--- config.mk ---
export PLATFORM = asap7
export DESIGN_NAME = cp0_unit
export DESIGN_NICKNAME = d
export VERILOG_FILES = /design/src/rtl/cp0_unit.sv
export SDC_FILE = /design/constraint.sdc
export NUM_CORES = 1
export LEC_CHECK = 0
export BUFFER_PORTS_ARGS = -buffer_cell BUFx2_ASAP7_75t_R
export CORE_ASPECT_RATIO = 2
export CORE_UTILIZATION = 57
export CORNER = BC
export CTS_BUF_LIST = BUFx2_ASAP7_75t_R BUFx4_ASAP7_75t_R BUFx8_ASAP7_75t_R
export DETAILED_ROUTE_END_ITERATION = 16
export PLACE_DENSITY = 0.84
export SLEW_MARGIN = 40
export SYNTH_ARGS = -nofsm -noshare
export SYNTH_HDL_FRONTEND = slang
export SYNTH_SLANG_ARGS = --single-unit
--- constraint.sdc ---
# times in ps, capacitances in fF
create_clock -name clk -period 340 [get_ports clk]
set_clock_uncertainty 20 [all_clocks]
set_input_delay 68 -clock clk [delete_from_list [all_inputs] [get_ports clk]]
set_output_delay 68 -clock clk [all_outputs]
set_load 2 [all_outputs]
--- src/rtl/cp0_unit.sv ---
// Coprocessor-0 subset: Count/Compare timer, Status, Cause, EPC and PRId, plus
// same-cycle exception detection with EPC capture and ERET return.
module cp0_unit #(
   parameter logic [31:0] EXC_VECTOR = 32'h0000_0800,
   parameter logic [31:0] PRID_VALUE = 32'h0001_0001
) (
   input  logic        clk,
   input  logic        rst,
   input  logic [31:0] pc,
   input  logic        IsCOP0,
   input  logic        IsEret,
   input  logic        IsMtc0,
   input  logic [4:0]  cp0_addr,
   input  logic [31:0] wdata,
   input  logic        syscall,
   input  logic        ri,
   input  logic        ov,
   input  logic [5:0]  ext_int,
   output logic        HasExp,
   output logic [31:0] epc,
   output logic [31:0] exc_vector,
   output logic [31:0] rdata,
   output logic        eret_taken
);

   localparam logic [4:0] ADDR_COUNT   = 5'd9;
   localparam logic [4:0] ADDR_COMPARE = 5'd11;
   localparam logic [4:0] ADDR_STATUS  = 5'd12;
   localparam logic [4:0] ADDR_CAUSE   = 5'd13;
   localparam logic [4:0] ADDR_EPC     = 5'd14;
   localparam logic [4:0] ADDR_PRID    = 5'd15;

   localparam logic [4:0] EXC_INT = 5'd0;
   localparam logic [4:0] EXC_SYS = 5'd8;
   localparam logic [4:0] EXC_RI  = 5'd10;
   localparam logic [4:0] EXC_OV  = 5'd12;

   logic [31:0] count_q, count_d;
   logic [31:0] compare_q, compare_d;
   logic [31:0] epc_q, epc_d;
   logic [5:0]  im_q, im_d;
   logic        exl_q, exl_d;
   logic        ie_q, ie_d;
   logic [5:0]  ip_q, ip_d;
   logic [4:0]  exc_code_q, exc_code_d;
   logic        timer_pending_q, timer_pending_d;

   logic [5:0]  ip_masked;
   logic        int_req;
   logic        mtc0_en;
   logic [4:0]  exc_code_sel;

   genvar gi;
   generate
      for (gi = 0; gi < 6; gi++) begin : g_ip_mask
         assign ip_masked[gi] = ip_q[gi] & im_q[gi];
      end
   endgenerate

   assign int_req    = ie_q & ~exl_q & (|ip_masked);
   // Fault inputs are meaningless while reset is held, so they cannot raise an exception.
   assign HasExp     = ~rst & (int_req | syscall | ri | ov);
   assign eret_taken = IsEret & IsCOP0 & ~HasExp;
   assign mtc0_en    = IsCOP0 & IsMtc0 & ~HasExp;

   always_comb begin
      exc_code_sel = EXC_OV;
      if (int_req) begin
         exc_code_sel = EXC_INT;
      end else if (ri) begin
         exc_code_sel = EXC_RI;
      end else if (syscall) begin
         exc_code_sel = EXC_SYS;
      end
   end

   always_comb begin
      count_d         = count_q + 32'd1;
      compare_d       = compare_q;
      epc_d           = epc_q;
      im_d            = im_q;
      exl_d           = exl_q;
      ie_d            = ie_q;
      exc_code_d      = exc_code_q;
      // IP[15] follows the registered timer flag, so it trails the match by two edges.
      ip_d            = {ext_int[5] | timer_pending_q, ext_int[4:0]};
      timer_pending_d = timer_pending_q | (count_q == compare_q);

      if (HasExp) begin
         epc_d      = pc;
         exl_d      = 1'b1;
         exc_code_d = exc_code_sel;
      end else begin
         if (eret_taken) begin
            exl_d = 1'b0;
         end
         if (mtc0_en) begin
            case (cp0_addr)
               ADDR_COUNT: begin
                  count_d = wdata;
               end
               ADDR_COMPARE: begin
                  compare_d       = wdata;
                  timer_pending_d = 1'b0;
               end
               ADDR_STATUS: begin
                  im_d  = wdata[15:10];
                  exl_d = wdata[1];
                  ie_d  = wdata[0];
               end
               ADDR_EPC: begin
                  epc_d = wdata;
               end
               default: begin
               end
            endcase
         end
      end
   end

   always_ff @(posedge clk) begin
      if (rst) begin
         count_q         <= 32'h0;
         compare_q       <= 32'hFFFF_FFFF;
         epc_q           <= 32'h0;
         im_q            <= 6'h0;
         exl_q           <= 1'b0;
         ie_q            <= 1'b0;
         ip_q            <= 6'h0;
         exc_code_q      <= 5'h0;
         timer_pending_q <= 1'b0;
      end else begin
         count_q         <= count_d;
         compare_q       <= compare_d;
         epc_q           <= epc_d;
         im_q            <= im_d;
         exl_q           <= exl_d;
         ie_q            <= ie_d;
         ip_q            <= ip_d;
         exc_code_q      <= exc_code_d;
         timer_pending_q <= timer_pending_d;
      end
   end

   always_comb begin
      case (cp0_addr)
         ADDR_COUNT:   rdata = count_q;
         ADDR_COMPARE: rdata = compare_q;
         ADDR_STATUS:  rdata = {16'h0, im_q, 8'h0, exl_q, ie_q};
         ADDR_CAUSE:   rdata = {16'h0, ip_q, 3'b000, exc_code_q, 2'b00};
         ADDR_EPC:     rdata = epc_q;
         ADDR_PRID:    rdata = PRID_VALUE;
         default:      rdata = 32'h0;
      endcase
   end

   assign epc        = epc_q;
   assign exc_vector = EXC_VECTOR;

endmodule

# Yosys cells after proc, flatten, opt, wreduce, memory -nomap -nowiden

Cells that the tools add are included.

Flip-flop bits (word level): 116
Output and inout port bits: 98
Word-level logic and storage cells: 61

Bitwise logic cells: 21
Mux-type cells: 17
$add $sub $neg: 1
Reductions and logical operators: 6
Equal/unequal tests: 7

Operators with widths:

| operator                                                              | number |
|---|---|
| 32-bit two-way mux                                                    | 6 |
| 32-bit case mux with 6 select lines                                   | 1 |
| 32-bit by 1-bit adder with 32-bit output, second input constant       | 1 |
| 32-bit equality test                                                  | 1 |
| 5-bit by 4-bit equality test with 1-bit output, second input constant | 6 |
| 1-bit bitwise AND                                                     | 13 |
| 1-bit two-way mux                                                     | 7 |
| 3-bit two-way mux                                                     | 2 |
| 3-bit AND reduction                                                   | 2 |
| 6-bit OR reduction                                                    | 1 |
| 1-bit bitwise OR                                                      | 5 |
| 4-bit two-way mux                                                     | 1 |
| 2-bit nonzero test                                                    | 2 |
| 1-bit NOT                                                             | 3 |
| 2-bit AND reduction                                                   | 1 |

# Logic depth before layout (Yosys ltp)

Gate-level depths: netlist of the first run.

Depth in word-level cells: 13
Depth in mapped cells: 9
Gate-level depth less buffers: 6

# Worst setup path after synthesis of the first run

Ideal clock, no wire load.

Kind: in2out
Start: input port cp0_addr[1]
End: output port rdata[17]
Buffers on the path: 3
Path slack: 45.2 ps
Cell stages on the path: 6
Arrival: 206.8 ps
Cells stage by stage: BUFx2 -> INVx1 -> OR3x1 -> BUFx2 -> BUFx2 -> OAI22x1

Word-level cells in the longest chain between the ends: 2

Ends and longest elaborated chain:

| item                                           | RTL line | RTL |
|---|---|---|
| start, declared                                | 13       | `input logic [4:0] cp0_addr,` |
| 5-bit by 4-bit equality test with 1-bit output | 146      | `case (cp0_addr)` |
| 32-bit case mux with 6 select lines *          | 146      |  |
| end, declared                                  | 22       | `output logic [31:0] rdata,` |

Mark *: on every way between the ends. The rest lies on a longest branch, timed or not.

# Worst setup path after layout of the first run

Start: register im_q[3]
End: output port HasExp

Word-level cells in the longest chain between the ends: 7

Ends and longest elaborated chain:

| item                           | RTL line | RTL |
|---|---|---|
| start, declared                | 41       | `logic [5:0] im_q, im_d;` |
| start signal, assigned         | 136      | `im_q <= im_d;` |
| 1-bit bitwise AND              | 56       | `assign ip_masked[gi] = ip_q[gi] & im_q[gi];` |
| 6-bit OR reduction             | 60       | `assign int_req = ie_q & ~exl_q & (\|ip_masked);` |
| 1-bit bitwise AND              | 60       |  |
| 1-bit bitwise OR (3 in series) | 62       | `assign HasExp = ~rst & (int_req \| syscall \| ri \| ov);` |
| 1-bit bitwise AND              | 62       |  |
| end, declared                  | 19       | `output logic HasExp,` |

No other way between the ends.

==> metrics.csv, run 1 <==
metric,value,unit
number of max-cap violations,0,
Worst Tran Pin Value,105,ps
M2 wire length,757,microns
RSZ-0062 raised after global routing,no,
"Seq/Total Area, Yosys",32.7,%
core area,175,sq um
Worst EP required,252,ps
dpl cells,1085,
drc violations,0,
worst r2r src,count_q[1],
Sum Neg Setup Slack,0,ps
fmax,3160,MHz
Via Count,7893,
final wirelength,2450,microns
die area,239,sq um
gpl congestion,0.598,
Top Ports,181,
Worst Reg-to-Reg Cells,6,
WL M4,222,microns
endpoint class of the critical path,primary output,
FF-to-FF End,count_q[29],
Total GRT Usage,12.4,%
"Reg clk slew, reported paths",12,ps
power per standard cell area,9860,mW/mm^2
router iterations before antenna repair,4,
Skew-Pair Late Insertion Delay,60,ps
Worst setup SP type,flop,
"Slew Viols, Final",0,
n_diodes,0,
Peak VDD IR,3.00,mV
Worst Setup EP,HasExp,
Finish-stage setup viols,0,
worst setup path start,im_q[3],
relative slew slack,67.1,%
Worst Path Arrival,228,ps
H-tree Lvls,4,
Avg Synthesized Cell Area,0.123,sq um
Synth top area share,32.7,%
Main synth FF type,DFFHQNx1,
IO buf count,148,
vias per cell,7.03,
period utilization,93.0,%
yosys warns,1,
min Tclk post-route,316,ps
fin nets,1055,
Post-DRT Antenna Nets,0,
Hold Crit Depth,3,
initial DRC count,121,
share of cells above drive strength 1,51.3,%
cell taking the most area after synthesis,DFFHQNx1,
final hold vios,0,
dpl ws,31.5,ps
Hold WC Path Type,input pin to flop,
Worst Path Max Fanout,9,
DR WL M3,1340,microns
Finished Layout Cells,1122,
outcome,"finished, final reports clean",
Resize count post-CTS,0,
Worst R2R Setup Slack,40,ps
CTS tree,done,
final worst slack,23.8,ps
Leakage,0.0804,uW
Num CTS Buffers,17,
clock sinks,114,
number of register bits inferred by synthesis,114,
largest net degree at the start of global routing,45,
Synth async-reset ratio,0,%
die width,11.4,microns
dominant cells by area after synthesis,"DFFHQNx1 33%, AND2x2 8.0%, NAND2x1 7.6%",
CP Class,flop to primary output,
vias in the first global route,7673,
initial core utilization,58.0,%
"Distinct cells, synth",34,
mapped cell area,102,sq um
Die H,20.9,microns
Mapped Cells,828,
Clock Tree Buf Depth,2,
WL/cell,2.19,microns
Post-DP HPWL,1840,microns
area delta synth->final,16.8,%
Root Buffer,BUFx4,
GRT overflow,0,
first-pass GRT wire length,3760,microns
Std-Cell Rows,69,
-- layer usage --
layer / GRT usage (%) / up-vias
M3: 28.6 / 516
M1: - / 3052
M2: 22.5 / 4205
M4: 3.38 / 118
M6: 0 / 0
M7: 0 / -
M5: 5.36 / 2
-- synthesized netlist by cell type, types with 8 or more instances --
cell,count
DFFHQNx1,114
AND2x2,93
NAND2x1,88
BUFx2,87
AO21x1,76
INVx1,51
OA21x2,48
OA211x2,46
OR2x2,40
XNOR2x2,35
OAI22x1,21
OR3x1,20
AND3x1,17
OAI21x1,17
AND4x1,10
OA222x2,10
OR4x1,10
XOR2x2,10
AOI21x1,8
-- power breakdown --
group          internal (uW)  switching (uW)  leakage, uW
sequential               518            15.9       0.0172
clock                    264             217      0.00335
combinational           78.5            76.1       0.0598
total                    861             309       0.0804
-- placed cells by master (no fill, tap or decap), drive strengths merged, types with 17 or more instances in the layout --
| cell | count |
|---|---|
| AO21 | 76 |
| OR2 | 40 |
| DFFHQN | 114 |
| AND2 | 93 |
| XNOR2 | 35 |
| NAND2 | 88 |
| OR3 | 20 |
| AND3 | 17 |
| TIELO | 31 |
| BUF | 205 |
| OA21 | 48 |
| OA211 | 46 |
| OAI21 | 17 |
| OAI22 | 21 |
| INV | 62 |
-- registers in the layout (all words and copies together) (netlist names) --
register         count
compare_q           32
count_q             32
epc                 32
im_q                 6
ip_q                 6
exc_code_q           3
exl_q                1
ie_q                 1
timer_pending_q      1
-- cells by family after synthesis --
| group | count (synthesis) | synth area share, % |
|---|---|---|
| AND/OR/NAND/NOR | 289 | 25.5 |
| other | 2 | 0.0861 |
| flip-flops | 114 | 32.7 |
| XOR/XNOR | 45 | 7.10 |
| AO/OA/AOI/OAI | 237 | 25.8 |
| buffers and inverters | 141 | 8.87 |
-- worst max-delay path: stages (launching register included) --
cell and delay, ps:
DFFHQNx1 47, OA22x2 22, AND3x1 28, OAI21x1 15, BUFx3 22, AND2x2 17, BUFx2 15
-- how the worst min path moves through the flow --
stage,start,endpoint
global route,ext_int[5],ip_q[5]
finish,ri,exc_code_q[2]
floorplan,exc_code_q[3],exc_code_q[3]
global placement,exc_code_q[3],exc_code_q[3]
CTS,ri,exc_code_q[2]
detailed placement,exc_code_q[3],exc_code_q[3]
-- stage by stage --
step	util [%]	power (uW)	hold WS, ps	cell area [sq um]
global route	67.8	1190	1.27	119
finish	67.8	1170	3.48	119
floorplan	-	656	19.1	103
detailed placement	65.2	702	24.4	114
global placement	65.2	701	24.4	114
CTS	67.8	1170	2.47	119
-- timing repair --
| action | 4_1_cts | 5_1_grt |
|---|---|---|
| endpoints found under the setup margin | 0 | 1 |
| setup buffers | 0 | 1 |
| endpoints found under the hold margin | 5 | 0 |
| hold buffers | 5 | 0 |
-- final cells by class --
| class | count | area (sq um) |
|---|---|---|
| multi-input cells | 571 | 59.3 |
| fillers | 953 | 56.4 |
| flip-flops and latches | 114 | 33.2 |
| repair buffers | 185 | 14.4 |
| well taps | 138 | 4.02 |
| clock buffers | 20 | 3.32 |
| inverters | 51 | 2.25 |
| tie cells | 32 | 1.40 |
| clock inverters | 11 | 0.758 |
(Power assumes the default switching activity.)
==> run 2: changes to the inputs <==
- ABC_AREA: not set -> 1
==> run 2 against run 1 <==
Flip-flop and latch count unchanged. Critical path type unchanged. Maximum frequency decreased by 3.9%. Sequential share of layout area decreased by 1.6 points. Largest cell class unchanged.
==> metrics.csv, run 2 <==
metric,value,unit,change
Worst EP required,252,ps,about the same
Num CTS Buffers,17,,unchanged
final hold vios,0,,unchanged
"Slew Viols, Final",0,,unchanged
"slowest stage delay, CP",45,ps,was 47 ps
area delta synth->final,16.2,%,was 16.8%
core area,186,sq um,was 175 sq um
dominant cells by area after synthesis,"DFFHQNx1 31%, AOI21x1 8.2%, NAND2x1 8.2%",,"was DFFHQNx1 33%, AND2x2 8.0%, NAND2x1 7.6%"
final wirelength,2650,microns,was 2450 microns
Finish-stage setup viols,0,,unchanged
relative slew slack,62.7,%,was 67.1%
Via Count,8243,,was 7893
mapped cell area,108,sq um,was 102 sq um
CTS tree,done,,unchanged
fmax,3040,MHz,was 3160 MHz
M2 wire length,763,microns,was 757 microns
Std-Cell Rows,71,,was 69
Worst Tran Pin Value,119,ps,was 105 ps
Synth async-reset ratio,0,%,unchanged
H-tree Lvls,4,,unchanged
initial DRC count,138,,was 121
most common library cell in the layout ignoring fill and taps,BUFx2,,unchanged
die width,11.7,microns,was 11.4 microns
multi-input logic area,62.4,sq um,was 59.3 sq um
Clock Tree Buf Depth,2,,unchanged
vias in the first global route,8002,,was 7673
cell taking the most area after synthesis,DFFHQNx1,,unchanged
WL/cell,2.17,microns,was 2.19 microns
Post-DP Area,120,sq um,was 114 sq um
initial core utilization,58.1,%,was 58.0%
clock sinks,114,,unchanged
CP max stage cell,DFFHQNx1,,unchanged
min Tclk post-route,329,ps,was 316 ps
"Reg clk slew, reported paths",12,ps,about the same
Skew-Pair Late Insertion Delay,58,ps,was 60 ps
"Seq/Total Area, Yosys",30.7,%,was 32.7%
Die H,21.5,microns,was 20.9 microns
Peak VDD IR,3.36,mV,was 3.00 mV
router iterations before antenna repair,4,,unchanged
Top Ports,181,,unchanged
Synth top area share,30.7,%,was 32.7%
RSZ-0062 raised after global routing,no,,unchanged
Avg Synthesized Cell Area,0.118,sq um,was 0.123 sq um
top-count cell post-synth,INVx1,,was DFFHQNx1
fin nets,1149,,was 1055
largest net degree at the start of global routing,56,,was 45
Root Buffer,BUFx4,,unchanged
Layout fillers,1042,,was 953
number of register bits inferred by synthesis,114,,unchanged
Post-DP HPWL,1940,microns,was 1840 microns
Total GRT Usage,12.8,%,was 12.4%
outcome,"finished, final reports clean",,unchanged
Worst Path Arrival,241,ps,was 228 ps
first-pass GRT wire length,3990,microns,was 3760 microns
"Distinct cells, synth",32,,was 34
Worst setup SP type,flop,,unchanged
CP Cell Sequence,NOR2x1 > NOR2x1 > NAND2x1 > OAI21x1 > NAND3x1 > BUFx3 > NAND2x1 > AND3x1 > BUFx2,,was OA22x2 > AND3x1 > OAI21x1 > BUFx3 > AND2x2 > BUFx2
number of max-cap violations,0,,unchanged
IO buf count,148,,unchanged
CP Class,flop to primary output,,unchanged
Leakage,0.0759,uW,was 0.0804 uW
endpoint class of the critical path,primary output,,unchanged
power per standard cell area,9780,mW/mm^2,was 9860 mW/mm^2
Worst Path Max Fanout,5,,was 9
vias per cell,6.75,,was 7.03
Hold WC Path Type,input pin to flop,,unchanged
die area,253,sq um,was 239 sq um
top post-synthesis cells by count,"137 x INVx1, 114 x DFFHQNx1, 101 x NAND2x1",,"was 114 x DFFHQNx1, 93 x AND2x2, 88 x NAND2x1"
"commonest cells after routing, fill and taps aside","158 x BUFx2, 136 x INVx1, 114 x DFFHQNx1, 101 x NAND2x1, 76 x AOI21x1",,"was 154 x BUFx2, 114 x DFFHQNx1, 93 x AND2x2, 88 x NAND2x1, 75 x AO21x1"
Finished Cell Area,126,sq um,was 119 sq um
Post-DRT Antenna Nets,0,,unchanged
Fin Hold WS,3.20,ps,was 3.48 ps
period utilization,96.7,%,was 93.0%
DR WL M3,1470,microns,was 1340 microns
Resize count post-CTS,0,,unchanged
Mapped Cells,916,,was 828
n_diodes,0,,unchanged
share of cells above drive strength 1,31.3,%,was 51.3%
Sum Neg Setup Slack,0,ps,unchanged
Main synth FF type,DFFHQNx1,,unchanged
yosys warns,1,,unchanged
gpl congestion,0.555,,was 0.598
drc violations,0,,unchanged
WL M4,310,microns,was 222 microns
Sequential cell area,33.2,sq um,unchanged
DR top layer,M5,,
GRT overflow,0,,unchanged
==> run 2: changes by cell type after synthesis, sizes merged, moves of 17 or more <==
cell / change
INV: +87
AND2: -69
NOR2: +69
AOI21: +68
OA211: -45
OR2: -40
OAI21: +34
AO22: +24
OR3: -20
XOR2: +17
==> run 2: where the power goes <==
part	total, uW	internal, uW	switching (uW)
Combinational	197	86.2	111
Clock	501	284	218
Sequential	533	524	9.57
==> run 2: final cells by class <==
cell class / count / share of cell area, %
clock buffer: 23 / 2.89
clock inverter: 9 / 0.533
inverter: 138 / 4.83
multi-input combinational: 580 / 49.6
sequential: 114 / 26.4
tap: 142 / 3.29
tie: 32 / 1.11
timing repair buffer: 183 / 11.4
==> run 2: cells by family (layout without fill, tap and decap cells) <==
| family | after synthesis | after routing | share of synthesized area [%] |
|---|---|---|---|
| compound gates | 274 | 274 | 28.4 |
| xor+xnor | 51 | 51 | 7.55 |
| buf+inv | 220 | 353 | 11.6 |
| flops | 114 | 114 | 30.7 |
| other cells | 2 | 32 | 0.0807 |
| simple gates | 255 | 255 | 21.7 |
==> run 2: final timing paths <==
kind	start	to	slack, ps	depth (start not counted)
setup / recovery	im_q[0]	eret_taken	11	9
hold / removal	pc[0]	epc[0]	3	3
setup reg to reg	count_q[0]	count_q[29]	49	10
hold reg to reg	im_q[4]	im_q[4]	16	1
==> run 2: timing repair <==
item	4_1_cts	5_1_grt
endpoints found under the hold margin	4	3
hold buffers	4	3
setup buffers	0	7
endpoints found under the setup margin	0	2
==> run 2: metal layers <==
metal / GRT usage (%) / vias to the layer above
M3: 30.1 / 558
M6: 0 / 0
M1: - / 3200
M5: 4.09 / 0
M4: 4.01 / 107
M2: 23.3 / 4378
M7: 0 / -
==> run 2: worst max-delay path: cells and delay by family, from the launching register on <==
kind	cells	cell delay [ps]
and+or+nand+nor	6	79
DFF	1	45
buffers and inverters	2	37
AOI/OAI and AO/OA	1	19
==> run 2: stage by stage <==
step	cells	power, uW	worst slack, ps	utilization, %
global route	1221	1260	0.387	67.6
floorplan	946	686	58.9	-
global placement	1174	740	33.2	64.5
detailed placement	1174	741	29.8	64.5
CTS	1210	1230	4.52	67.0
finish	1221	1230	11.1	67.6
==> run 3: changes to the inputs <==
- CORE_UTILIZATION: 57 -> 52
- PLACE_DENSITY: 0.84 -> 0.81
- TNS_END_PERCENT: not set -> 20
- clock period: 340 -> 300 ps (I/O delays scaled with it)
==> run 3 against run 2 <==
Via count grew 2.5%. Sequential share of layout area shrank 0.85 points. First-iteration DRC count shrank 17%. Register-to-register slack lost 35 ps. Critical endpoint unchanged.
==> metrics.csv, run 3 (same netlist as run 2, synthesis figures left out) <==
metric,value,unit,change
Total GRT Usage,12.0,%,was 12.8%
gpl congestion,0.546,,was 0.555
Post-DRT Antenna Nets,0,,unchanged
CP max stage cell,DFFHQNx1,,unchanged
relative slew slack,58.4,%,was 62.7%
dpl ws,17.3,ps,was 29.8 ps
n_diodes,0,,unchanged
share of cells above drive strength 1,34.6,%,was 31.3%
drc violations,0,,unchanged
CP most frequent cell,NOR2x1,,
vias in the first global route,8275,,was 8002
Top Ports,181,,unchanged
Num CTS Buffers,17,,unchanged
"slowest stage delay, CP",43,ps,was 45 ps
"commonest cells after routing, fill and taps aside","198 x BUFx2, 136 x INVx1, 114 x DFFHQNx1, 100 x NAND2x1, 76 x AOI21x1",,"was 158 x BUFx2, 136 x INVx1, 114 x DFFHQNx1, 101 x NAND2x1, 76 x AOI21x1"
Hold Crit Depth,3,,unchanged
Worst Path Arrival,219,ps,was 241 ps
final worst slack,0.714,ps,was 11.1 ps
GRT overflow,0,,unchanged
RSZ-0062 raised after global routing,yes,,was no
WL M4,295,microns,was 310 microns
M2 wire length,800,microns,was 763 microns
Finished Layout Cells,1282,,was 1221
router iterations before antenna repair,3,,was 4
Worst Reg-to-Reg Cells,12,,was 10
outcome,"finished, final reports clean",,unchanged
most common library cell in the layout ignoring fill and taps,BUFx2,,unchanged
WL/cell,2.08,microns,was 2.17 microns
Sum Neg Setup Slack,0,ps,unchanged
Clock Tree Buf Depth,2,,unchanged
Worst Tran Pin Value,133,ps,was 119 ps
IO buf count,148,,unchanged
Finished Cell Area,130,sq um,was 126 sq um
largest net degree at the start of global routing,67,,was 56
Finish-stage setup viols,0,,unchanged
dpl cells,1193,,was 1174
Worst EP required,220,ps,was 252 ps
Post-DP HPWL,2020,microns,was 1940 microns
"Reg clk slew, reported paths",12,ps,about the same
H-tree Lvls,4,,unchanged
final hold vios,0,,unchanged
number of max-cap violations,0,,unchanged
cell family with most CP delay,simple AND/OR/NAND/NOR gates,,unchanged
"Slew Viols, Final",0,,unchanged
core area,206,sq um,was 186 sq um
CTS tree,done,,unchanged
Post-DP Area,121,sq um,was 120 sq um
die width,12.2,microns,was 11.7 microns
Leakage,0.0790,uW,was 0.0759 uW
fmax,3340,MHz,
Via Count,8446,,was 8243
DR WL M3,1490,microns,was 1470 microns
first-pass GRT wire length,4130,microns,was 3990 microns
PnR Total Power,1410,uW,was 1230 uW
Die H,22.4,microns,was 21.5 microns
fin nets,1202,,was 1149
CP Buf/Inv Count,1,,was 2
Skew-Pair Late Insertion Delay,58,ps,about the same
period utilization,99.8,%,
Worst path depth,8,,was 9
endpoint class of the critical path,primary output,,unchanged
area delta synth->final,20.1,%,was 16.2%
vias per cell,6.59,,was 6.75
Root Buffer,BUFx4,,unchanged
initial core utilization,52.7,%,was 58.1%
Hold WC Path Type,input pin to flop,,unchanged
Worst setup SP type,flop,,unchanged
die area,274,sq um,was 253 sq um
initial DRC count,115,,was 138
Std-Cell Rows,75,,was 71
final wirelength,2660,microns,was 2650 microns
clock sinks,114,,unchanged
Peak VDD IR,4.48,mV,was 3.36 mV
power per standard cell area,10800,mW/mm^2,was 9780 mW/mm^2
CP Class,flop to primary output,,unchanged
Worst Path Max Fanout,3,,was 5
CP Cell Sequence,NOR2x1 > NOR2x1 > NAND2x1 > OAI21x1 > NAND3x1 > NAND2x2 > AND3x1 > BUFx3,,was NOR2x1 > NOR2x1 > NAND2x1 > OAI21x1 > NAND3x1 > BUFx3 > NAND2x1 > AND3x1 > BUFx2
min Tclk post-route,299,ps,
==> run 3: layout make-up <==
type                    instances  area (sq um)
flip-flops and latches        114          33.2
inverters                     138          6.08
tie cells                      32          1.40
multi-input cells             580          62.5
fillers                      1158          75.5
clock inverters                10         0.685
repair buffers                236          18.2
clock buffers                  22          3.67
well taps                     150          4.37
==> run 3: per-stage QoR <==
step	utilization [%]	hold WS, ps
after floorplan	-	15.1
after global placement	59.1	15.9
after detailed placement	59.1	16.3
after CTS	63.3	1.00
after global routing	63.3	0.182
final	63.3	3.17
==> run 3: routing by layer <==
layer | GRT usage, % | share of wire [%]
M7 | 0 | 0
M4 | 3.92 | 11
M5 | 3.35 | 3.0
M3 | 27.9 | 56
M2 | 22.5 | 30
M6 | 0 | 0
==> run 3: path summary, 6_finish.rpt <==
kind	to	slack [ps]	from
min reg2reg	im_q[5]	17	im_q[5]
max reg2reg	compare_q[11]	14	ip_q[2]
min	count_q[26]	3	wdata[26]
max	eret_taken	0.7	ip_q[2]
==> run 3: repair_timing <==
item,CTS,global route
setup endpoints to repair,2,1
pin swaps,7,5
setup buffers,8,0
hold buffers,49,1
gates cloned,0,0
resized for setup,5,0
endpoints found under the hold margin,50,1
==> run 3: where the power goes <==
part / total, uW / switching, uW / internal (uW)
registers: 604 / 10.6 / 594
clock network: 568 / 242 / 326
logic: 237 / 129 / 109
total: 1410 / 381 / 1030
==> run 3: worst reg2reg max path, delay by kind of cell (launching register included) <==
kind / cells / stage delay [ps]
DFF: 1 / 43
AOI/OAI and AO/OA: 3 / 70
and+or+nand+nor: 6 / 67
buffers and inverters: 3 / 76
